==> config.mk <==
export PLATFORM = asap7
export DESIGN_NAME = ddr_cmd_sequencer
export DESIGN_NICKNAME = d
export VERILOG_FILES = /design/src/rtl/ddr_pkg.sv /design/src/rtl/ddr_bank_tracker.sv /design/src/rtl/ddr_cmd_sequencer.sv
export SDC_FILE = /design/constraint.sdc
export NUM_CORES = 1
export LEC_CHECK = 0
export ABC_AREA = 0
export BUFFER_PORTS_ARGS = -buffer_cell BUFx4_ASAP7_75t_R
export CAP_MARGIN = 20
export CORE_UTILIZATION = 50
export CORNER = TC
export DETAILED_ROUTE_END_ITERATION = 8
export PLACE_DENSITY = 0.76
export SLEW_MARGIN = 20
export SYNTH_ARGS = -nofsm -noshare
export SYNTH_HDL_FRONTEND = slang
export SYNTH_HIERARCHICAL = 1
export SYNTH_MINIMUM_KEEP_SIZE = 0
export SYNTH_SLANG_ARGS = --single-unit
==> constraint.sdc <==
# times in ps, capacitances in fF
create_clock -name clk -period 4090 [get_ports clk]
set_clock_uncertainty 20 [all_clocks]
set_input_delay 1022.5 -clock clk [delete_from_list [all_inputs] [get_ports clk]]
set_output_delay 1022.5 -clock clk [all_outputs]
set_load 1 [all_outputs]
==> src/rtl/ddr_pkg.sv <==
// Shared types for the DDR command sequencer: command/op encodings, FSM states,
// address field layout and the address decode helper.
package ddr_pkg;

    localparam int NUM_BG    = 4;
    localparam int NUM_BANK  = 4;
    localparam int NUM_BANKS = NUM_BG * NUM_BANK;
    localparam int ROW_W     = 15;
    localparam int COL_W     = 11;

    typedef enum logic [2:0] {
        CMD_NOP = 3'd0,
        CMD_ACT = 3'd1,
        CMD_RD  = 3'd2,
        CMD_WR  = 3'd3,
        CMD_PRE = 3'd4
    } cmd_e;

    typedef enum logic [1:0] {
        OP_READ    = 2'd0,
        OP_WRITE   = 2'd1,
        OP_FETCH   = 2'd2,
        OP_ILLEGAL = 2'd3
    } op_e;

    typedef enum logic [2:0] {
        S_IDLE         = 3'd0,
        S_PRE_WAIT_RAS = 3'd1,
        S_PRE_ISSUE    = 3'd2,
        S_RP_WAIT      = 3'd3,
        S_ACT_ISSUE    = 3'd4,
        S_RCD_WAIT     = 3'd5,
        S_COL_ISSUE    = 3'd6,
        S_BURST_WAIT   = 3'd7
    } seq_state_e;

    typedef struct packed {
        logic [ROW_W-1:0] row;
        logic [7:0]       high_col;
        logic [1:0]       bank;
        logic [1:0]       bg;
        logic [2:0]       low_col;
    } addr_fields_t;

    // Byte-within-burst bits [2:0] never reach the command bus, so they are dropped here.
    function automatic addr_fields_t decode_addr(input logic [32:0] addr);
        addr_fields_t f;
        f.low_col  = addr[5:3];
        f.bg       = addr[7:6];
        f.bank     = addr[9:8];
        f.high_col = addr[17:10];
        f.row      = addr[32:18];
        return f;
    endfunction

    function automatic logic [3:0] bank_idx(input addr_fields_t f);
        return {f.bg, f.bank};
    endfunction

    function automatic cmd_e col_cmd(input op_e op);
        return (op == OP_WRITE) ? CMD_WR : CMD_RD;
    endfunction

endpackage

==> src/rtl/ddr_bank_tracker.sv <==
// Open-row table for all 16 banks plus a per-bank tRAS down-counter that
// gates precharge; lookup is combinational for the queried bank.
module ddr_bank_tracker
    import ddr_pkg::*;
#(
    parameter int T_RAS = 52
) (
    input  logic             clk,
    input  logic             rst,
    input  logic             act_en,
    input  logic             pre_en,
    input  logic [3:0]       upd_idx,
    input  logic [ROW_W-1:0] act_row,
    input  logic [3:0]       q_idx,
    input  logic [ROW_W-1:0] q_row,
    output logic             q_hit,
    output logic             q_open,
    output logic             q_ras_ok
);

    localparam int RAS_W = $clog2(T_RAS) + 1;
    localparam logic [RAS_W-1:0] RAS_LOAD = RAS_W'(T_RAS - 1);

    logic [NUM_BANKS-1:0] open_r;
    logic [ROW_W-1:0]     row_r [NUM_BANKS];
    logic [RAS_W-1:0]     ras_r [NUM_BANKS];

    // Every bank's counter keeps running regardless of which bank the FSM is serving.
    always_ff @(posedge clk or posedge rst) begin
        if (rst) begin
            open_r <= '0;
            for (int i = 0; i < NUM_BANKS; i++) begin
                row_r[i] <= '0;
                ras_r[i] <= '0;
            end
        end else begin
            for (int i = 0; i < NUM_BANKS; i++) begin
                if (act_en && upd_idx == 4'(i)) begin
                    open_r[i] <= 1'b1;
                    row_r[i]  <= act_row;
                    ras_r[i]  <= RAS_LOAD;
                end else begin
                    if (pre_en && upd_idx == 4'(i)) begin
                        open_r[i] <= 1'b0;
                    end
                    if (ras_r[i] != '0) begin
                        ras_r[i] <= ras_r[i] - RAS_W'(1);
                    end
                end
            end
        end
    end

    assign q_open   = open_r[q_idx];
    assign q_hit    = open_r[q_idx] && (row_r[q_idx] == q_row);
    assign q_ras_ok = (ras_r[q_idx] == '0);

endmodule

==> src/rtl/ddr_cmd_sequencer.sv <==
// Pops one request at a time and emits PRE/ACT/RD/WR pulses under an open-page
// policy, honouring tRCD, tRP, tRAS and burst spacing.
module ddr_cmd_sequencer
    import ddr_pkg::*;
#(
    parameter int T_RCD   = 24,
    parameter int T_RP    = 24,
    parameter int T_RAS   = 52,
    parameter int T_BURST = 4
) (
    input  logic             clk,
    input  logic             rst,
    input  logic             req_valid,
    output logic             req_ready,
    input  logic [1:0]       req_op,
    input  logic [32:0]      req_addr,
    output logic             cmd_valid,
    output logic [2:0]       cmd_type,
    output logic [1:0]       cmd_bg,
    output logic [1:0]       cmd_bank,
    output logic [ROW_W-1:0] cmd_row,
    output logic [COL_W-1:0] cmd_col,
    output logic             req_done,
    output logic             req_err,
    output seq_state_e       state_dbg
);

    // Handshake: a request transfers on a rising edge where req_valid && req_ready;
    // req_ready is high only in IDLE, and the queue holds its head while it is low.

    localparam int MAX_AB = (T_RCD > T_RP) ? T_RCD : T_RP;
    localparam int MAX_CD = (T_RAS > T_BURST) ? T_RAS : T_BURST;
    localparam int MAX_T  = (MAX_AB > MAX_CD) ? MAX_AB : MAX_CD;
    localparam int CNT_W  = $clog2(MAX_T) + 1;

    // A wait state covers T-1 cycles, counting down to 0 before the next command.
    localparam logic [CNT_W-1:0] RCD_LOAD   = CNT_W'((T_RCD   >= 2) ? T_RCD   - 2 : 0);
    localparam logic [CNT_W-1:0] RP_LOAD    = CNT_W'((T_RP    >= 2) ? T_RP    - 2 : 0);
    localparam logic [CNT_W-1:0] BURST_LOAD = CNT_W'((T_BURST >= 2) ? T_BURST - 2 : 0);

    seq_state_e   state;
    logic [CNT_W-1:0] wait_cnt;
    op_e          op_q;
    addr_fields_t fld_q;
    addr_fields_t q_fld;
    cmd_e         next_cmd;
    logic         q_hit;
    logic         q_open;
    logic         q_ras_ok;
    logic         next_is_col;

    assign q_fld       = (state == S_IDLE) ? decode_addr(req_addr) : fld_q;
    assign next_is_col = (next_cmd == CMD_RD) || (next_cmd == CMD_WR);
    assign state_dbg   = state;

    ddr_bank_tracker #(.T_RAS(T_RAS)) u_tracker (
        .clk      (clk),
        .rst      (rst),
        .act_en   (next_cmd == CMD_ACT),
        .pre_en   (next_cmd == CMD_PRE),
        .upd_idx  (bank_idx(q_fld)),
        .act_row  (q_fld.row),
        .q_idx    (bank_idx(q_fld)),
        .q_row    (q_fld.row),
        .q_hit    (q_hit),
        .q_open   (q_open),
        .q_ras_ok (q_ras_ok)
    );

    // The command launched on the next edge; it also strobes the bank tracker.
    always_comb begin
        next_cmd = CMD_NOP;
        case (state)
            S_IDLE: begin
                if (req_valid && op_e'(req_op) != OP_ILLEGAL) begin
                    if (q_hit)         next_cmd = col_cmd(op_e'(req_op));
                    else if (!q_open)  next_cmd = CMD_ACT;
                    else if (q_ras_ok) next_cmd = CMD_PRE;
                end
            end
            S_PRE_WAIT_RAS: if (q_ras_ok)       next_cmd = CMD_PRE;
            S_PRE_ISSUE:    if (T_RP == 1)      next_cmd = CMD_ACT;
            S_RP_WAIT:      if (wait_cnt == '0) next_cmd = CMD_ACT;
            S_ACT_ISSUE:    if (T_RCD == 1)     next_cmd = col_cmd(op_q);
            S_RCD_WAIT:     if (wait_cnt == '0) next_cmd = col_cmd(op_q);
            default:        next_cmd = CMD_NOP;
        endcase
    end

    always_ff @(posedge clk or posedge rst) begin
        if (rst) begin
            state     <= S_IDLE;
            wait_cnt  <= '0;
            op_q      <= OP_READ;
            fld_q     <= '0;
            req_ready <= 1'b1;
            cmd_valid <= 1'b0;
            cmd_type  <= 3'd0;
            cmd_bg    <= 2'd0;
            cmd_bank  <= 2'd0;
            cmd_row   <= '0;
            cmd_col   <= '0;
            req_done  <= 1'b0;
            req_err   <= 1'b0;
        end else begin
            cmd_valid <= (next_cmd != CMD_NOP);
            cmd_type  <= next_cmd;
            cmd_bg    <= (next_cmd != CMD_NOP) ? q_fld.bg   : 2'd0;
            cmd_bank  <= (next_cmd != CMD_NOP) ? q_fld.bank : 2'd0;
            cmd_row   <= (next_cmd == CMD_ACT) ? q_fld.row  : '0;
            cmd_col   <= next_is_col ? {q_fld.high_col, q_fld.low_col} : '0;
            req_done  <= next_is_col;
            req_err   <= 1'b0;

            case (state)
                S_IDLE: begin
                    if (req_valid) begin
                        op_q  <= op_e'(req_op);
                        fld_q <= q_fld;
                        if (op_e'(req_op) == OP_ILLEGAL) begin
                            req_err <= 1'b1;
                        end else begin
                            req_ready <= 1'b0;
                            case (next_cmd)
                                CMD_ACT:        state <= S_ACT_ISSUE;
                                CMD_PRE:        state <= S_PRE_ISSUE;
                                CMD_RD, CMD_WR: state <= S_COL_ISSUE;
                                default:        state <= S_PRE_WAIT_RAS;
                            endcase
                        end
                    end
                end
                S_PRE_WAIT_RAS: begin
                    if (next_cmd == CMD_PRE) state <= S_PRE_ISSUE;
                end
                S_PRE_ISSUE: begin
                    if (T_RP == 1) begin
                        state <= S_ACT_ISSUE;
                    end else begin
                        state    <= S_RP_WAIT;
                        wait_cnt <= RP_LOAD;
                    end
                end
                S_RP_WAIT: begin
                    if (wait_cnt == '0) state <= S_ACT_ISSUE;
                    else                wait_cnt <= wait_cnt - CNT_W'(1);
                end
                S_ACT_ISSUE: begin
                    if (T_RCD == 1) begin
                        state <= S_COL_ISSUE;
                    end else begin
                        state    <= S_RCD_WAIT;
                        wait_cnt <= RCD_LOAD;
                    end
                end
                S_RCD_WAIT: begin
                    if (wait_cnt == '0) state <= S_COL_ISSUE;
                    else                wait_cnt <= wait_cnt - CNT_W'(1);
                end
                S_COL_ISSUE: begin
                    if (T_BURST == 1) begin
                        state     <= S_IDLE;
                        req_ready <= 1'b1;
                    end else begin
                        state    <= S_BURST_WAIT;
                        wait_cnt <= BURST_LOAD;
                    end
                end
                S_BURST_WAIT: begin
                    if (wait_cnt == '0) begin
                        state     <= S_IDLE;
                        req_ready <= 1'b1;
                    end else begin
                        wait_cnt <= wait_cnt - CNT_W'(1);
                    end
                end
                default: state <= S_IDLE;
            endcase
        end
    end

endmodule

==> asap7_excerpts/config.mk <==
# From asap7/config.mk (excerpt)
# A value set with ?= is a default, which the design's own settings replace.
export DONT_USE_CELLS          = *x1p*_ASAP7* *xp*_ASAP7*
export DONT_USE_CELLS          += SDF* ICG*
export IO_PLACER_H             ?= M4
export IO_PLACER_V             ?= M5
export PLACE_DENSITY ?= 0.60
export MIN_ROUTING_LAYER       ?= M2
export MIN_CLK_ROUTING_LAYER   ?= M4
export MAX_ROUTING_LAYER       ?= M7
==> asap7_excerpts/tech.lef <==
# From asap7/lef/asap7_tech_1x_201209.lef (excerpt)
LAYER M1
  TYPE ROUTING ;
  DIRECTION VERTICAL ;
  PITCH 0.036 ;
  WIDTH 0.018 ;
END M1
LAYER M2
  TYPE ROUTING ;
  DIRECTION HORIZONTAL ;
  WIDTH 0.018 ;
  PITCH 0.045 0.036 ;
END M2
LAYER M3
  TYPE ROUTING ;
  DIRECTION VERTICAL ;
  PITCH 0.036 ;
  WIDTH 0.018 ;
END M3
LAYER M4
  TYPE ROUTING ;
  DIRECTION HORIZONTAL ;
  PITCH 0.048 ;
  WIDTH 0.024 ;
END M4
LAYER M5
  TYPE ROUTING ;
  DIRECTION VERTICAL ;
  PITCH 0.048 ;
  WIDTH 0.024 ;
END M5
LAYER M6
  TYPE ROUTING ;
  DIRECTION HORIZONTAL ;
  PITCH 0.064 ;
  WIDTH 0.032 ;
END M6
LAYER M7
  TYPE ROUTING ;
  DIRECTION VERTICAL ;
  PITCH 0.064 ;
  WIDTH 0.032 ;
  TYPE ROUTING ;
  DIRECTION VERTICAL ;
END M7
# From asap7/lef/asap7sc7p5t_28_R_1x_220121a.lef (excerpt)
SITE asap7sc7p5t
  CLASS CORE ;
  SIZE 0.054 BY 0.270 ;
END asap7sc7p5t
==> asap7_excerpts/setRC.tcl <==
# From asap7/setRC.tcl (excerpt)
# kohm/um and fF/um, for estimates until the routed wires are extracted.
set_layer_rc -layer M2 -resistance 4.62311E-02 -capacitance 1.84542E-01
set_layer_rc -layer M3 -resistance 3.63251E-02 -capacitance 1.53955E-01
set_layer_rc -layer M4 -resistance 2.03083E-02 -capacitance 1.89434E-01
set_layer_rc -layer M5 -resistance 1.93005E-02 -capacitance 1.71593E-01
set_layer_rc -layer M6 -resistance 1.18619E-02 -capacitance 1.76146E-01
set_layer_rc -layer M7 -resistance 1.25311E-02 -capacitance 1.47030E-01
set_wire_rc -signal -resistance 3.23151E-02 -capacitance 1.73323E-01
set_wire_rc -clock -resistance 5.13971E-02 -capacitance 1.44549E-01
==> asap7_excerpts/cells.lib <==
/* Parts of the Liberty data used for synthesis and timing (excerpt, values as in the source).
   Cells: for some kinds of gate, the type with the most total area after synthesis of run 1. It
   also covers part of the worst setup path after layout of run 1. Some of that path's arcs have
   their delay table, with only the index points near the path's slews and loads. Of an arc's
   conditions, only those that set its delay on the path are kept. The other tables are samples, cut
   to their first index points. Units and nominal conditions, the same in each file, are given once.
   Everything else is left out. */
/* asap7/lib/NLDM/asap7sc7p5t_AO_RVT_TT_nldm_211120.lib.gz */
library (asap7sc7p5t_AO_RVT_TT_nldm_211120) {
  delay_model : table_lookup;
  capacitive_load_unit (1,ff);
  leakage_power_unit : "1pW";
  time_unit : "1ps";
  voltage_unit : "1V";
  input_threshold_pct_fall : 50;
  input_threshold_pct_rise : 50;
  nom_temperature : 25;
  nom_voltage : 0.7;
  output_threshold_pct_fall : 50;
  output_threshold_pct_rise : 50;
  slew_lower_threshold_pct_fall : 10;
  slew_lower_threshold_pct_rise : 10;
  slew_upper_threshold_pct_fall : 90;
  slew_upper_threshold_pct_rise : 90;
  operating_conditions (PVT_0P7V_25C) {
    process : 1;
    temperature : 25;
    voltage : 0.7;
  }
  lu_table_template (delay_template_7x7_x1) {
    variable_1 : input_net_transition;
    variable_2 : total_output_net_capacitance;
  }
  cell (AO21x1_ASAP7_75t_R) {
    area : 0.08748;
    leakage_power () {
      value : 121.333;
    }
    pin (Y) {
      direction : output;
      function : "(A1 * A2) + (B)";
      max_capacitance : 46.08;
    }
    pin (A1) {
      direction : input;
      capacitance : 0.556025;
    }
    pin (A2) {
      direction : input;
      capacitance : 0.57002;
    }
    pin (B) {
      direction : input;
      capacitance : 0.570737;
    }
  }
  cell (AO33x2_ASAP7_75t_R) {
    area : 0.1458;
    pin (Y) {
      direction : output;
      function : "(A1 * A2 * A3) + (B1 * B2 * B3)";
      max_capacitance : 92.16;
      timing () {
        related_pin : "A2";
        timing_sense : positive_unate;
        timing_type : combinational;
        when : "(A1 * A3 * B1 * B2 * !B3)";
        cell_fall (delay_template_7x7_x1) {
          index_1 ("10, 20");
          index_2 ("1.44, 2.88, 5.76");
          values ( \
            "41.414, 45.6339, 52.2849", \
            "44.0624, 48.265, 54.9434" \
          );
        }
      }
    }
    pin (A1) {
      direction : input;
      capacitance : 0.492687;
    }
    pin (A2) {
      direction : input;
      capacitance : 0.428966;
    }
    pin (A3) {
      direction : input;
      capacitance : 0.462165;
    }
    pin (B1) {
      direction : input;
      capacitance : 0.525446;
    }
    pin (B2) {
      direction : input;
      capacitance : 0.467888;
    }
    pin (B3) {
      direction : input;
      capacitance : 0.489034;
    }
  }
}
/* asap7/lib/NLDM/asap7sc7p5t_INVBUF_RVT_TT_nldm_220122.lib.gz */
library (asap7sc7p5t_INVBUF_RVT_TT_nldm_211120) {
  lu_table_template (delay_template_7x7_x1) {
    variable_1 : input_net_transition;
    variable_2 : total_output_net_capacitance;
  }
  cell (BUFx10_ASAP7_75t_R) {
    area : 0.20412;
    pin (Y) {
      direction : output;
      function : "A";
      max_capacitance : 368.64;
      timing () {
        related_pin : "A";
        timing_sense : positive_unate;
        timing_type : combinational;
        cell_rise (delay_template_7x7_x1) {
          index_1 ("80, 160, 320");
          index_2 ("92.16, 184.32");
          values ( \
            "77.9199, 115.952", \
            "90.4453, 128.637", \
            "106.78, 144.551" \
          );
        }
      }
    }
    pin (A) {
      direction : input;
      capacitance : 1.20694;
    }
  }
  cell (INVx1_ASAP7_75t_R) {
    area : 0.04374;
    leakage_power () {
      value : 51.1588;
    }
    pin (Y) {
      direction : output;
      function : "!A";
      max_capacitance : 46.08;
    }
    pin (A) {
      direction : input;
      capacitance : 0.619928;
    }
  }
  cell (INVx5_ASAP7_75t_R) {
    area : 0.10206;
    pin (Y) {
      direction : output;
      function : "!A";
      max_capacitance : 184.32;
      timing () {
        related_pin : "A";
        timing_sense : negative_unate;
        timing_type : combinational;
        cell_fall (delay_template_7x7_x1) {
          index_1 ("160, 320");
          index_2 ("46.08, 92.16");
          values ( \
            "81.9166, 119.241", \
            "110.139, 161.462" \
          );
        }
      }
    }
    pin (A) {
      direction : input;
      capacitance : 2.90749;
    }
  }
}
/* asap7/lib/NLDM/asap7sc7p5t_OA_RVT_TT_nldm_211120.lib.gz */
library (asap7sc7p5t_OA_RVT_TT_nldm_211120) {
  lu_table_template (delay_template_7x7_x1) {
    variable_1 : input_net_transition;
    variable_2 : total_output_net_capacitance;
  }
  cell (OA21x2_ASAP7_75t_R) {
    area : 0.10206;
    leakage_power () {
      value : 177.822;
    }
    pin (Y) {
      direction : output;
      function : "(A1 * B) + (A2 * B)";
      max_capacitance : 92.16;
      timing () {
        related_pin : "A2";
        timing_sense : positive_unate;
        timing_type : combinational;
        cell_rise (delay_template_7x7_x1) {
          index_1 ("20, 40, 80");
          index_2 ("1.44, 2.88");
          values ( \
            "25.0815, 28.7889", \
            "30.4579, 34.2161", \
            "37.5219, 41.3087" \
          );
        }
      }
    }
    pin (A1) {
      direction : input;
      capacitance : 0.554684;
    }
    pin (A2) {
      direction : input;
      capacitance : 0.584891;
    }
    pin (B) {
      direction : input;
      capacitance : 0.572654;
    }
  }
}
/* asap7/lib/NLDM/asap7sc7p5t_SEQ_RVT_TT_nldm_220123.lib */
library (asap7sc7p5t_SEQ_RVT_TT_nldm_220123) {
  power_lut_template (passive_power_template_7x1) {
    variable_1 : input_transition_time;
  }
  cell (DFFASRHQNx1_ASAP7_75t_R) {
    area : 0.37908;
    leakage_power () {
      value : 288.555;
    }
    pin (QN) {
      direction : output;
      function : "IQN";
      max_capacitance : 46.08;
    }
    pin (CLK) {
      direction : input;
      capacitance : 0.462899;
      internal_power () {
        when : "(!D * !RESETN * !SETN * !QN)";
        rise_power (passive_power_template_7x1) {
          index_1 ("5, 10");
          values ( \
            "0.267014, 0.264108" \
          );
        }
      }
    }
    pin (D) {
      direction : input;
      capacitance : 0.561679;
    }
    pin (RESETN) {
      direction : input;
      capacitance : 0.73979;
    }
    pin (SETN) {
      direction : input;
      capacitance : 1.07945;
    }
    ff (IQN,IQNN) {
      clear : "!SETN";
      clocked_on : "CLK";
      next_state : "!D";
      preset : "!RESETN";
    }
  }
}
/* asap7/lib/NLDM/asap7sc7p5t_SIMPLE_RVT_TT_nldm_211120.lib.gz */
library (asap7sc7p5t_SIMPLE_RVT_TT_nldm_211120) {
  lu_table_template (delay_template_7x7_x1) {
    variable_1 : input_net_transition;
    variable_2 : total_output_net_capacitance;
  }
  power_lut_template (power_template_7x7_x1) {
    variable_1 : input_transition_time;
    variable_2 : total_output_net_capacitance;
  }
  cell (AND3x4_ASAP7_75t_R) {
    area : 0.20412;
    pin (Y) {
      direction : output;
      function : "(A * B * C)";
      max_capacitance : 184.32;
      timing () {
        related_pin : "C";
        timing_sense : positive_unate;
        timing_type : combinational;
        cell_fall (delay_template_7x7_x1) {
          index_1 ("20, 40");
          index_2 ("23.04, 46.08");
          values ( \
            "52.1291, 71.3135", \
            "59.6622, 78.8475" \
          );
        }
      }
    }
    pin (A) {
      direction : input;
      capacitance : 0.994911;
    }
    pin (B) {
      direction : input;
      capacitance : 0.952843;
    }
    pin (C) {
      direction : input;
      capacitance : 0.984791;
    }
  }
  cell (NAND2x1_ASAP7_75t_R) {
    area : 0.08748;
    leakage_power () {
      value : 91.2355;
    }
    pin (Y) {
      direction : output;
      function : "(!A) + (!B)";
      max_capacitance : 46.08;
      internal_power () {
        related_pin : "B";
        rise_power (power_template_7x7_x1) {
          index_1 ("5, 10, 20");
          index_2 ("0.72, 1.44, 2.88");
          values ( \
            "0.193895, 0.201608, 0.207855", \
            "0.186267, 0.19231, 0.1993", \
            "0.178721, 0.183319, 0.190284" \
          );
        }
      }
    }
    pin (A) {
      direction : input;
      capacitance : 0.990183;
    }
    pin (B) {
      direction : input;
      capacitance : 0.990331;
    }
  }
  cell (NOR3x1_ASAP7_75t_R) {
    area : 0.16038;
    pin (Y) {
      direction : output;
      function : "(!A * !B * !C)";
      max_capacitance : 46.08;
      timing () {
        related_pin : "A";
        timing_sense : negative_unate;
        timing_type : combinational;
        cell_rise (delay_template_7x7_x1) {
          index_1 ("20, 40, 80");
          index_2 ("1.44, 2.88, 5.76, 11.52");
          values ( \
            "16.4381, 22.2232, 33.7218, 56.4033", \
            "20.5141, 27.8923, 39.7806, 62.6115", \
            "25.8992, 35.5228, 50.9771, 74.9827" \
          );
        }
      }
    }
    pin (A) {
      direction : input;
      capacitance : 1.31584;
    }
    pin (B) {
      direction : input;
      capacitance : 1.27821;
    }
    pin (C) {
      direction : input;
      capacitance : 1.2352;
    }
  }
  cell (OR4x1_ASAP7_75t_R) {
    area : 0.10206;
    pin (Y) {
      direction : output;
      function : "(A) + (B) + (C) + (D)";
      max_capacitance : 46.08;
      timing () {
        related_pin : "A";
        timing_sense : positive_unate;
        timing_type : combinational;
        cell_fall (delay_template_7x7_x1) {
          index_1 ("10, 20");
          index_2 ("1.44, 2.88, 5.76");
          values ( \
            "36.6141, 43.2247, 54.2586", \
            "38.9533, 45.5377, 56.5837" \
          );
        }
      }
    }
    pin (A) {
      direction : input;
      capacitance : 0.596175;
    }
    pin (B) {
      direction : input;
      capacitance : 0.551855;
    }
    pin (C) {
      direction : input;
      capacitance : 0.547777;
    }
    pin (D) {
      direction : input;
      capacitance : 0.567232;
    }
  }
}
Use of the excerpt's cells after synthesis of run 1
{"lib_cell": "DFFASRHQNx1", "count": 446, "total_area_um2": 169.070}
{"lib_cell": "NAND2x1", "count": 393, "total_area_um2": 34.380}
{"lib_cell": "OA21x2", "count": 285, "total_area_um2": 29.087}
{"lib_cell": "AO21x1", "count": 183, "total_area_um2": 16.009}
{"lib_cell": "INVx1", "count": 215, "total_area_um2": 9.404}
{"lib_cell": "AO33x2", "count": 13, "total_area_um2": 1.895}
{"lib_cell": "OR4x1", "count": 14, "total_area_um2": 1.429}
{"lib_cell": "AND3x4", "count": 3, "total_area_um2": 0.612}
{"lib_cell": "NOR3x1", "count": 1, "total_area_um2": 0.160}
{"lib_cell": "INVx5", "count": 1, "total_area_um2": 0.102}
{"lib_cell": "types not in the excerpt (35)", "count": 756, "total_area_um2": 77.128}
{"lib_cell": "total", "count": 2310, "total_area_um2": 339.277}

Cell delays on the worst setup path of the routed design of run 1
Loads are pin plus wire capacitance. Wire resistance can move a delay away from a plain table lookup.
{"block": "layout_path_start", "kind": "input port to flip-flop", "input_arrival_ps": 1022.5}
{"lib_cell": "BUFx4", "arc": "A to Y", "edges": "rise to rise", "input_wire_delay_ps": 0.0, "input_slew_ps": 0.1, "load_fF": 1.77, "cell_delay_ps": 20.7}
{"lib_cell": "OA21x2", "arc": "A1 to Y", "edges": "rise to rise", "input_wire_delay_ps": 0.4, "input_slew_ps": 11.3, "load_fF": 24.13, "cell_delay_ps": 62.3}
{"lib_cell": "BUFx10", "arc": "A to Y", "edges": "rise to rise", "input_wire_delay_ps": 13.9, "input_slew_ps": 129.6, "load_fF": 138.23, "cell_delay_ps": 80.1}
{"lib_cell": "INVx5", "arc": "A to Y", "edges": "rise to fall", "input_wire_delay_ps": 47.8, "input_slew_ps": 206.6, "load_fF": 67.76, "cell_delay_ps": 84.6}
{"lib_cell": "OA211x2", "arc": "C to Y", "edges": "fall to fall", "input_wire_delay_ps": 42.2, "input_slew_ps": 210.8, "load_fF": 2.66, "cell_delay_ps": 100.6}
{"lib_cell": "AO21x1", "arc": "B to Y", "edges": "fall to fall", "input_wire_delay_ps": 0.4, "input_slew_ps": 26.1, "load_fF": 1.27, "cell_delay_ps": 28.2}
{"lib_cell": "AO33x2", "arc": "A2 to Y", "edges": "fall to fall", "input_wire_delay_ps": 0.2, "input_slew_ps": 17.2, "load_fF": 0.85, "cell_delay_ps": 41.6}
{"lib_cell": "AO221x1", "arc": "C to Y", "edges": "fall to fall", "input_wire_delay_ps": 0.1, "input_slew_ps": 13.5, "load_fF": 0.86, "cell_delay_ps": 32.1}
{"lib_cell": "OR3x1", "arc": "C to Y", "edges": "fall to fall", "input_wire_delay_ps": 0.1, "input_slew_ps": 13.1, "load_fF": 0.83, "cell_delay_ps": 30.2}
{"lib_cell": "OR4x1", "arc": "A to Y", "edges": "fall to fall", "input_wire_delay_ps": 0.1, "input_slew_ps": 12.5, "load_fF": 1.95, "cell_delay_ps": 39.4}
{"lib_cell": "NOR3x1", "arc": "A to Y", "edges": "fall to rise", "input_wire_delay_ps": 0.4, "input_slew_ps": 23.4, "load_fF": 5.61, "cell_delay_ps": 33.4}
{"lib_cell": "NOR2x1", "arc": "A to Y", "edges": "rise to fall", "input_wire_delay_ps": 1.5, "input_slew_ps": 58.8, "load_fF": 0.94, "cell_delay_ps": 22.5}
{"lib_cell": "AO31x2", "arc": "B to Y", "edges": "fall to fall", "input_wire_delay_ps": 0.0, "input_slew_ps": 22.0, "load_fF": 0.62, "cell_delay_ps": 23.3}
{"lib_cell": "AO32x1", "arc": "B1 to Y", "edges": "fall to fall", "input_wire_delay_ps": 0.1, "input_slew_ps": 7.3, "load_fF": 3.87, "cell_delay_ps": 41.3}
{"lib_cell": "AND3x4", "arc": "C to Y", "edges": "fall to fall", "input_wire_delay_ps": 0.3, "input_slew_ps": 34.3, "load_fF": 26.05, "cell_delay_ps": 57.2}
{"lib_cell": "AND3x1", "arc": "C to Y", "edges": "fall to fall", "input_wire_delay_ps": 5.4, "input_slew_ps": 57.8, "load_fF": 24.32, "cell_delay_ps": 102.3}
{"lib_cell": "NAND2x1", "arc": "A to Y", "edges": "fall to rise", "input_wire_delay_ps": 4.2, "input_slew_ps": 182.8, "load_fF": 11.75, "cell_delay_ps": 117.0}
{"lib_cell": "BUFx3", "arc": "A to Y", "edges": "rise to rise", "input_wire_delay_ps": 0.9, "input_slew_ps": 143.2, "load_fF": 20.60, "cell_delay_ps": 64.1}
{"lib_cell": "OA21x2", "arc": "A2 to Y", "edges": "rise to rise", "input_wire_delay_ps": 8.7, "input_slew_ps": 75.5, "load_fF": 0.72, "cell_delay_ps": 34.8}
{"block": "layout_capture", "t_arrival_ps": 2164.7, "t_required_ps": 4140.5, "slack_ps": 1975.8}

==> results.py, run 1 <==
metrics = {
    "placed_design": {
        "dp_hpwl_um": 4390,
        "io_buffers": 74,
        "dpl.cell_count": 2940,
        "gp_congestion": 0.563,
        "pre_cts_slack_ps": 1948,
    },
    "grt": {
        "grt-ovfl-total": 0,
        "grt_max_degree": 151,
        "grt_usage": 0.105,
        "grt_pass1_vias": 20500,
        "grt_pass1_wl_um": 11000,
    },
    "clocking": {
        "cts_buffer_depth": 3,
        "cts_tree": "done",
        "numCtsBuffers": 25,
        "cts_sinks": 446,
        "cts_root_buffer": "BUFx8",
        "holdBufCountCts": 0,
        "insertion_delay_ps": 101,
        "cts_resized": 0,
        "clkSlewWorstSetupHoldPaths_ps": 17,
        "htreeDepth": 1,
        "postCtsSetupBuffers": 0,
    },
    "synthesis": {
        "ys_seq_elements": 446,
        "netlist_instances": 2310,
        "ys_warn_count": 33,
        "synth_area_um2": 339,
        "ys.flop_type": "DFFASRHQNx1",
        "synth.avg_cell_area_um2": 0.147,
        "ys_seq_area_frac": 0.498,
        "synthArstFlopShare": 1.00,
        "yosysUniqueCellTypes": 45,
    },
    "setup_path": {
        "worstReg2RegEnd": "u_tracker/row_r[80]$_DFFE_PP0P_",
        "critPathLaunchType": "input port",
        "cp.arrival_ps": 2165,
        "crit_end": "u_tracker/row_r[80]$_DFFE_PP0P_",
        "rrSetupSlack_ps": 2642,
        "critPathLaunch": "req_addr[8]",
        "cp-end-kind": "flop",
        "timing.rr.start": "state_dbg[0]$_DFFE_PP0P_",
        "critPathRequiredTime_ps": 4140,
        "reg2reg_depth": 19,
        "critPathKind": "in2reg",
        "cp_max_fo": 150,
    },
    "floorplan": {
        "die-area_um2": 787,
        "die_h_um": 28.0,
        "start_util": 0.504,
        "rows": 96,
        "die_w_um": 28.0,
        "core_um2": 673,
        "ioPinCount": 78,
    },
    "sta": {
        "final_hold_viol_count": 0,
        "setup_viol": 0,
        "final_max_slew_viol_count": 0,
        "final.setup.tns_ps": 0,
        "layout_setup_ws_ps": 1976,
        "period_minus_slack_ps": 2114,
        "worstMarginPinSlew_ps": 313,
        "fmax_mhz": 473,
        "rsz0062_at_grt": "no",
        "slew_headroom": 0.0222,
        "period_share": 0.517,
    },
    "routing": {
        "detail_route.wl_per_cell_um": 2.35,
        "firstDrtPassIters": 4,
        "vias": 22900,
        "drtAntennaViolNets": 0,
        "wirelength_um": 7030,
        "drcViolationCount": 0,
        "via_per_inst": 7.67,
        "drtIter0Drc": 651,
    },
    "final_layout": {
        "drive_above_1_share": 0.274,
        "antennaDiodeCount": 0,
        "fin_cells": 2990,
        "area_delta_synth_final_pct": 10.3,
        "nets": 2771,
        "final_cell_mix": "DFFASRHQNx1 (446), TIEHIx1 (446), NAND2x1 (393)",
    },
    "power_and_ir_drop": {
        "powerDensity_nw_per_um2": 514,
        "peakVddDrop_v": 0.000342,
        "finalPower_uw": 192,
        "power.leakage_nw": 331,
    },
    "worst_hold_path": {
        "holdPathStages": 1,
        "hp-class": "reg2reg",
    },
    "run_status": {
        "outcome": "complete, no violations",
    },
    "flow_run": {
        "cap_viol_max_count": 0,
    },
}
registers in the layout, indices dropped and copies added, names as in the netlist:
name	count
cmd_bank	2
cmd_bg	2
cmd_col	11
cmd_row	15
cmd_type	3
cmd_valid	1
fld_q	30
op_q	2
req_err	1
req_ready	1
state_dbg	3
u_tracker/open_r	16
u_tracker/ras_r	112
u_tracker/row_r	240
wait_cnt	7
critical path, stage by stage:
cell     delay (ps)
BUFx4            21
OA21x2           62
BUFx10           80
INVx5            85
OA211x2         101
AO21x1           28
AO33x2           42
AO221x1          32
OR3x1            30
OR4x1            39
NOR3x1           33
NOR2x1           22
AO31x2           23
AO32x1           41
AND3x4           57
AND3x1          102
NAND2x1         117
BUFx3            64
OA21x2           35
cells by family (layout without fill, tap and decap cells):
family,Yosys count,after routing,synth area share
buffers and inverters,372,367,0.0679
flip-flops,446,446,0.498
XOR/XNOR,27,27,0.0128
AO/OA/AOI/OAI,718,718,0.224
other,2,446,0.000258
AND/OR/NAND/NOR,745,745,0.197
metrics by stage:
step | util | hold slack, ps | instance area (um^2)
final | 0.556 | 36.8 | 374
after global routing | 0.556 | 37.8 | 374
after CTS | 0.553 | 36.7 | 372
after detailed placement | 0.538 | 37.2 | 362
after global placement | 0.538 | 36.0 | 362
after floorplan | - | 34.7 | 359
metal layers:
metal / up-vias / wire length (um) / global-route usage
M7: - / 0 / 0
M6: 0 / 0 / 0
M4: 114 / 834 / 0.0163
M1: 8101 / - / -
M5: 0 / 144 / 0.0147
M3: 1642 / 3600 / 0.223
M2: 13100 / 2450 / 0.260
Yosys cell counts (6+ instances only):
library cell | count | area share
OA211x2 | 123 | 0.042
AND3x1 | 71 | 0.018
DFFASRHQNx1 | 446 | 0.50
BUFx6f | 12 | 0.0052
AO32x1 | 13 | 0.0045
OR3x1 | 27 | 0.0070
AO33x2 | 13 | 0.0056
INVx1 | 215 | 0.028
AND2x4 | 6 | 0.0026
NOR2x1 | 75 | 0.019
BUFx2 | 116 | 0.025
AO21x1 | 183 | 0.047
OA21x2 | 285 | 0.086
XNOR2x2 | 13 | 0.0061
XOR2x2 | 12 | 0.0057
OR5x1 | 6 | 0.0021
BUFx3 | 17 | 0.0044
AND4x1 | 9 | 0.0027
AOI21x1 | 27 | 0.0093
NAND2x1 | 393 | 0.10
AND2x2 | 89 | 0.023
OAI21x1 | 43 | 0.015
AO221x1 | 16 | 0.0069
OR2x2 | 47 | 0.012
OR4x1 | 14 | 0.0042
report_power, final:
| group | leakage (nW) | switching [mW] | total (mW) | internal (mW) |
|---|---|---|---|---|
| clock network | 14.9 | 0.0453 | 0.0920 | 0.0467 |
| registers | 79.9 | 0 | 0.0930 | 0.0929 |
| logic | 236 | 0.00592 | 0.00738 | 0.00122 |
cell type report:
cell class	count	area (um^2)
fillers	3255	299
flip-flops and latches	446	169
multi-input cells	1490	147
tie cells	446	19.5
repair buffers	105	11.7
inverters	219	9.75
clock buffers	35	8.95
well taps	241	7.03
clock inverters	8	1.04
worst min path at each step:
stage | from | endpoint | slack (ps)
after floorplan | u_tracker/ras_r[41]$_DFFE_PP0P_ | u_tracker/ras_r[40]$_DFFE_PP0P_ | 35
after global placement | u_tracker/ras_r[41]$_DFFE_PP0P_ | u_tracker/ras_r[40]$_DFFE_PP0P_ | 36
after detailed placement | u_tracker/open_r[8]$_DFFE_PP0P_ | u_tracker/open_r[8]$_DFFE_PP0P_ | 37
after CTS | u_tracker/open_r[8]$_DFFE_PP0P_ | u_tracker/open_r[8]$_DFFE_PP0P_ | 37
after global routing | u_tracker/open_r[0]$_DFFE_PP0P_ | u_tracker/open_r[0]$_DFFE_PP0P_ | 38
final | u_tracker/open_r[8]$_DFFE_PP0P_ | u_tracker/open_r[8]$_DFFE_PP0P_ | 37
Power figures use the tool's default switching activity.
==> run 2: changes to the inputs <==
--- a/config.mk
+++ b/config.mk
@@ -11,7 +11,7 @@
 export CORE_UTILIZATION = 50
 export CORNER = TC
 export DETAILED_ROUTE_END_ITERATION = 8
-export PLACE_DENSITY = 0.76
+export PLACE_DENSITY = 0.78
 export SLEW_MARGIN = 20
 export SYNTH_ARGS = -nofsm -noshare
 export SYNTH_HDL_FRONTEND = slang
==> constraint.sdc (replaced) <==
# times in ps, capacitances in fF
create_clock -name clk -period 1710 [get_ports clk]
set_clock_uncertainty 20 [all_clocks]
set_input_delay 427.5 -clock clk [delete_from_list [all_inputs] [get_ports clk]]
set_output_delay 427.5 -clock clk [all_outputs]
set_load 1 [all_outputs]
==> run 2 against run 1 <==
Sequential power increased by 140%. Wire length barely moved. Critical path depth fell by 1. Design area grew 0.26%. Combinational power increased by 140%. First-iteration DRC count increased by 5.1%. Critical endpoint is now u_tracker/ras_r[27]$_DFFE_PP0P_. Sequential share of layout area fell by 0.12 points. Register-to-register slack got worse by 2300 ps. Non-clock buffer count grew 8. Hold slack worse by 0.48 ps. Largest power group unchanged. Cell count is 0.20% higher.
==> results.py, run 2 (same netlist as run 1, synthesis figures left out) <==
metrics = {
    "run_status": {
        "outcome": "complete, no violations",
    },
    "grt": {
        "grt_pass1_vias": 20600,
        "grt_max_degree": 98,
        "grt_pass1_wl_um": 11000,
        "grt_usage": 0.105,
        "grt-ovfl-total": 0,
    },
    "sta": {
        "period_share": 0.821,
        "period_minus_slack_ps": 1403,
        "final_hold_viol_count": 0,
        "worstMarginPinSlew_ps": 301,
        "rsz0062_at_grt": "no",
        "fmax_mhz": 713,
        "final.setup.tns_ps": 0,
        "slew_headroom": 0.0594,
        "setup_viol": 0,
        "layout_setup_ws_ps": 307,
        "final_max_slew_viol_count": 0,
    },
    "routing": {
        "wl_m2_um": 2410,
        "via_per_inst": 7.71,
        "drcViolationCount": 0,
        "vias": 23100,
        "firstDrtPassIters": 4,
        "highest_layer": "M5",
        "route.m3.wl_um": 3680,
        "drtAntennaViolNets": 0,
        "wl_m4_um": 816,
        "drtIter0Drc": 684,
        "detail_route.wl_per_cell_um": 2.35,
        "wirelength_um": 7030,
    },
    "clocking": {
        "cts_root_buffer": "BUFx8",
        "cts_sinks": 446,
        "cts_buffer_depth": 3,
        "holdBufCountCts": 0,
        "clkSlewWorstSetupHoldPaths_ps": 17,
        "cts_tree": "done",
        "htreeDepth": 1,
        "cts_resized": 0,
        "insertion_delay_ps": 101,
        "postCtsSetupBuffers": 0,
        "numCtsBuffers": 24,
    },
    "setup_path": {
        "cp_slowest_cell": "NAND2x1",
        "cp-end-kind": "flop",
        "timing.rr.start": "state_dbg[0]$_DFFE_PP0P_",
        "path_cells": "BUFx4 -> OA21x2 -> INVx5 -> OA211x2 -> AO21x1 -> AO33x2 -> AO221x1 -> OR3x1 -> OR4x1 -> NOR3x1 -> NOR2x1 -> AO31x2 -> AO32x1 -> AND3x4 -> AND3x1 -> NAND2x1 -> BUFx3 -> AND3x1",
        "cp.arrival_ps": 1456,
        "critPathKind": "in2reg",
        "critPathLaunchType": "input port",
        "critPathLaunch": "req_addr[8]",
        "crit_cells": 18,
        "path_common_cell": "AND3x1",
        "critPathRequiredTime_ps": 1763,
        "reg2reg_depth": 18,
        "path_buf_inv": 3,
        "rrSetupSlack_ps": 376,
        "crit_end": "u_tracker/ras_r[27]$_DFFE_PP0P_",
        "slowest_delay_ps": 128,
        "path_delay_family": "simple AND/OR/NAND/NOR gates",
        "worstReg2RegEnd": "u_tracker/row_r[186]$_DFFE_PP0P_",
        "cp_max_fo": 66,
    },
    "placed_design": {
        "io_buffers": 74,
        "gp_congestion": 0.573,
        "pre_cts_slack_ps": 299,
        "dp_hpwl_um": 4560,
    },
    "final_layout": {
        "seq_area_um2": 169,
        "reg_top3": "u_tracker/row_r x240, u_tracker/ras_r x112, fld_q x30",
        "multiInputGateArea_um2": 147,
        "area_delta_synth_final_pct": 10.5,
        "final_cell_mix": "DFFASRHQNx1 (446), TIEHIx1 (446), NAND2x1 (393)",
        "antennaDiodeCount": 0,
        "largest_register_ffs": 240,
        "drive_above_1_share": 0.276,
        "nets": 2778,
        "n_fill_cell": 3211,
        "regMostFlops": "u_tracker/row_r",
    },
    "floorplan": {
        "die-area_um2": 787,
        "rows": 96,
        "start_util": 0.504,
        "core_um2": 673,
        "die_h_um": 28.0,
        "die_w_um": 28.0,
        "ioPinCount": 78,
    },
    "power_and_ir_drop": {
        "powerDensity_nw_per_um2": 1210,
        "power.leakage_nw": 333,
        "peakVddDrop_v": 0.000872,
    },
    "worst_hold_path": {
        "holdPathStages": 1,
        "hp-class": "reg2reg",
    },
    "flow_run": {
        "cap_viol_max_count": 0,
    },
}
run 2: cell types whose count changed in the layout (fill, tap and decap cells not counted), sizes merged:
cell  before  now
BUF      140  145
INV      226  227
run 2: routing by layer:
layer,global-route usage,vias to the layer above
M6,0,0
M4,0.0175,120
M2,0.257,13200
M5,0.0140,0
M1,-,8115
M3,0.225,1680
M7,0,-
run 2: area by class of cell:
type	instances	share of cell area
inverters	219	0.0260
clock inverters	9	0.00268
tie cells	446	0.0520
repair buffers	113	0.0347
multi-input cells	1490	0.392
flip-flops and latches	446	0.451
well taps	241	0.0187
clock buffers	32	0.0229
run 2: worst min-delay path by stage:
stage,from,end,slack [ps]
after floorplan,u_tracker/ras_r[41]$_DFFE_PP0P_,u_tracker/ras_r[40]$_DFFE_PP0P_,35
after global placement,u_tracker/ras_r[41]$_DFFE_PP0P_,u_tracker/ras_r[40]$_DFFE_PP0P_,36
after detailed placement,u_tracker/open_r[4]$_DFFE_PP0P_,u_tracker/open_r[4]$_DFFE_PP0P_,37
after CTS,u_tracker/ras_r[41]$_DFFE_PP0P_,u_tracker/ras_r[40]$_DFFE_PP0P_,34
after global routing,u_tracker/open_r[0]$_DFFE_PP0P_,u_tracker/open_r[0]$_DFFE_PP0P_,38
final,u_tracker/ras_r[41]$_DFFE_PP0P_,u_tracker/ras_r[40]$_DFFE_PP0P_,36
run 2: stage by stage:
stage / hold slack, ps / power (mW) / util / cell area (um^2) / cells
detailed placement: 37.4 / 0.244 / 0.539 / 363 / 2946
global placement: 35.9 / 0.244 / 0.539 / 363 / 2946
global route: 38.2 / 0.465 / 0.557 / 375 / 2996
floorplan: 34.7 / 0.244 / - / 359 / 2754
finish: 36.3 / 0.455 / 0.557 / 375 / 2996
CTS: 33.9 / 0.454 / 0.553 / 372 / 2987
run 2: worst register-to-register path: cells and delay by family (launching register included):
family,cells,stage delay [ps]
flip-flops,1,112
buffers and inverters,2,149
AO/OA/AOI/OAI,8,518
AND/OR/NAND/NOR,8,513
run 2: power by group:
| part | switching (mW) | internal (mW) | total [mW] | leakage, nW |
|---|---|---|---|---|
| registers | 0 | 0.222 | 0.222 | 79.9 |
| logic | 0.0144 | 0.00332 | 0.0179 | 239 |
| clock network | 0.107 | 0.108 | 0.215 | 14.2 |
==> run 3: changes to the inputs <==
--- a/config.mk
+++ b/config.mk
@@ -5,7 +5,7 @@
 export SDC_FILE = /design/constraint.sdc
 export NUM_CORES = 1
 export LEC_CHECK = 0
-export ABC_AREA = 0
+export ABC_AREA = 1
 export BUFFER_PORTS_ARGS = -buffer_cell BUFx4_ASAP7_75t_R
 export CAP_MARGIN = 20
 export CORE_UTILIZATION = 50
==> constraint.sdc (replaced) <==
# times in ps, capacitances in fF
create_clock -name clk -period 1165 [get_ports clk]
set_clock_uncertainty 20 [all_clocks]
set_input_delay 291.25 -clock clk [delete_from_list [all_inputs] [get_ports clk]]
set_output_delay 291.25 -clock clk [all_outputs]
set_load 1 [all_outputs]
==> run 3 against run 2 <==
Synthesized cell count rose by 11%. Die area rose by 5.6%. First-iteration DRC count fell by 6.7%. Clock-buffer cell count fell by 2. Global-route usage rose by 0.17 points.
==> results.py, run 3 <==
metrics = {
    "routing": {
        "vias": 24200,
        "firstDrtPassIters": 4,
        "detail_route.wl_per_cell_um": 2.30,
        "drcViolationCount": 0,
        "drtAntennaViolNets": 0,
        "via_per_inst": 7.46,
        "drtIter0Drc": 638,
        "wirelength_um": 7480,
    },
    "grt": {
        "grt_pass1_vias": 22200,
        "grtUsagem4": 0.0140,
        "grtUsagem2": 0.259,
        "grt_max_degree": 154,
        "grt-busiest-layer": "M2",
        "grt_usage": 0.107,
        "grt-ovfl-total": 0,
        "grt_pass1_wl_um": 11700,
        "use_m3": 0.234,
    },
    "sta": {
        "setup_viol": 0,
        "slew_headroom": 0.241,
        "final_hold_viol_count": 0,
        "holdWs_ps": 35.8,
        "final.setup.tns_ps": 0,
        "final_max_slew_viol_count": 0,
        "rsz0062_at_grt": "no",
        "fmax_mhz": 927,
        "period_share": 0.926,
        "period_minus_slack_ps": 1079,
        "worstMarginPinSlew_ps": 243,
    },
    "clocking": {
        "htreeDepth": 1,
        "holdBufCountCts": 0,
        "insertion_delay_ps": 98,
        "clkSlewWorstSetupHoldPaths_ps": 19,
        "cts_buffer_depth": 3,
        "numCtsBuffers": 25,
        "cts_sinks": 446,
        "cts_resized": 0,
        "cts_tree": "done",
        "postCtsSetupBuffers": 0,
        "cts_root_buffer": "BUFx8",
    },
    "setup_path": {
        "cp-end-kind": "flop",
        "cp.arrival_ps": 1147,
        "timing.rr.start": "state_dbg[0]$_DFFE_PP0P_",
        "critPathKind": "reg2reg",
        "cp_max_fo": 97,
        "critPathRequiredTime_ps": 1233,
        "critPathLaunch": "state_dbg[0]$_DFFE_PP0P_",
        "critPathLaunchType": "flop",
    },
    "final_layout": {
        "stdcell_area_um2": 395,
        "nets": 3022,
        "reg_top3": "u_tracker/row_r x240, u_tracker/ras_r x112, fld_q x30",
        "largest_register_ffs": 240,
        "regMostFlops": "u_tracker/row_r",
        "final_cell_mix": "DFFASRHQNx1 (446), TIEHIx1 (446), NOR2x1 (400)",
        "n_fill_cell": 3456,
        "drive_above_1_share": 0.122,
        "antennaDiodeCount": 0,
        "area_delta_synth_final_pct": 9.66,
    },
    "synthesis": {
        "synth_top_area_share": 0.470,
        "ys_warn_count": 33,
        "synth.avg_cell_area_um2": 0.140,
        "synth_area_um2": 360,
        "ys.flop_type": "DFFASRHQNx1",
        "synthArstFlopShare": 1.00,
        "yosysUniqueCellTypes": 37,
        "synthTopCellsByCount": "DFFASRHQNx1 (446), NOR2x1 (400), AO21x1 (393)",
        "ys_seq_elements": 446,
        "yosys.area.top_type": "DFFASRHQNx1",
        "yosysMostFrequentCell": "DFFASRHQNx1",
        "ys_seq_area_frac": 0.470,
        "netlist_instances": 2561,
        "yosys-top-cells-area": "DFFASRHQNx1 (47%), NOR2x1 (9.7%), AO21x1 (9.6%)",
    },
    "floorplan": {
        "die_w_um": 28.8,
        "core_um2": 716,
        "start_util": 0.503,
        "rows": 99,
        "ioPinCount": 78,
        "die-area_um2": 831,
        "die_h_um": 28.8,
    },
    "power_and_ir_drop": {
        "p_comb_frac": 0.539,
        "clkPwrFrac": 0.136,
        "power.leakage_nw": 272,
        "peakVddDrop_v": 0.00345,
        "powerDensity_nw_per_um2": 6070,
        "switching_share": 0.450,
        "p_seq_frac": 0.324,
        "p_switching_mw": 1.08,
        "p_int_mw": 1.32,
    },
    "placed_design": {
        "gp_congestion": 0.573,
        "placed_cell_area_um2": 382,
        "io_buffers": 74,
        "dp_hpwl_um": 4750,
    },
    "run_status": {
        "outcome": "complete, no violations",
    },
    "worst_hold_path": {
        "hp-class": "reg2reg",
        "min_from": "u_tracker/ras_r[62]$_DFFE_PP0P_",
    },
    "flow_run": {
        "cap_viol_max_count": 0,
    },
}
## run 3: cell count changes in the layout (fill, tap and decap cells not counted), moves of 16 or more
cell	change
AND3x1	+45
AO21x1	+208
AO221x1	-16
AOI21x1	+156
INVx1	+60
NAND2x1	-241
NOR2x1	+325
OA211x2	-102
OA21x2	-256
OAI21x1	+135
OR2x2	-42
## run 3: per-layer routing
layer | up-vias | wire length (um)
M1 | 8667 | -
M4 | 132 | 861
M6 | 0 | 0
M3 | 1627 | 3970
M2 | 13800 | 2500
M5 | 2 | 150
M7 | - | 0
## run 3: power groups by stage
stage          combinational (mW)  clock (mW)  sequential (mW)
2_1_floorplan                1.18           0            0.772
3_3_place_gp                 1.25           0            0.781
3_5_place_dp                 1.27           0            0.787
4_1_cts                      1.28       0.328            0.777
5_1_grt                      1.35       0.340            0.785
6_report                     1.29       0.327            0.777
## run 3: logic make-up after synthesis
| group | synth area share |
|---|---|
| DFF | 0.470 |
| AOI/OAI and AO/OA | 0.235 |
| and+or+nand+nor | 0.209 |
| buffers and inverters | 0.0784 |
| other | 0.000243 |
| xor gates and xnor gates | 0.00758 |
## run 3: per-stage QoR
| stage | std cells | util | worst slack, ps | power (mW) |
|---|---|---|---|---|
| floorplan | 3005 | - | 270 | 1.96 |
| global placement | 3199 | 0.534 | 43.5 | 2.04 |
| detailed placement | 3199 | 0.534 | 34.0 | 2.06 |
| CTS | 3243 | 0.548 | 117 | 2.38 |
| global route | 3249 | 0.551 | 66.2 | 2.47 |
| finish | 3249 | 0.551 | 86.1 | 2.40 |
## run 3: worst paths after layout
check / to / slack (ps) / depth (start not counted)
worst max-delay path: u_tracker/ras_r[37]$_DFFE_PP0P_ / 86 / 24
worst min-delay path: u_tracker/ras_r[61]$_DFFE_PP0P_ / 36 / 1
worst max register to register: u_tracker/ras_r[37]$_DFFE_PP0P_ / 86 / 24
worst min register to register: u_tracker/ras_r[61]$_DFFE_PP0P_ / 36 / 1
max in group asynchronous: u_tracker/ras_r[55]$_DFFE_PP0P_ / 747 / 5
min in group asynchronous: u_tracker/row_r[218]$_DFFE_PP0P_ / 192 / 2
## run 3: layout make-up
type | instances | area (um^2) | area share
inverter | 283 | 12.7 | 0.0322
sequential | 446 | 169 | 0.428
clock buffer | 30 | 8.57 | 0.0217
timing repair buffer | 112 | 13.4 | 0.0341
tie | 446 | 19.5 | 0.0494
tap | 248 | 7.23 | 0.0183
multi-input combinational | 1670 | 162 | 0.412
clock inverter | 14 | 1.55 | 0.00392
## run 3: critical path, cell delays in order, from the launching register on
cell         delay, ps
DFFASRHQNx1        106
INVx3               26
NOR2x2              59
NOR2x1              24
AO21x2              60
BUFx10              57
OR2x2               57
AOI21x1             19
INVx1               15
AOI21x1             15
NAND2x1             16
AOI21x1             20
NOR2x1              24
NAND2x1             16
NOR2x1              14
NAND2x1             19
NOR2x2              21
INVx1               20
NOR2x1              17
NOR2x1              19
INVx2               31
NOR2x2              55
AND2x2              90
INVx1               80
OA211x2             69
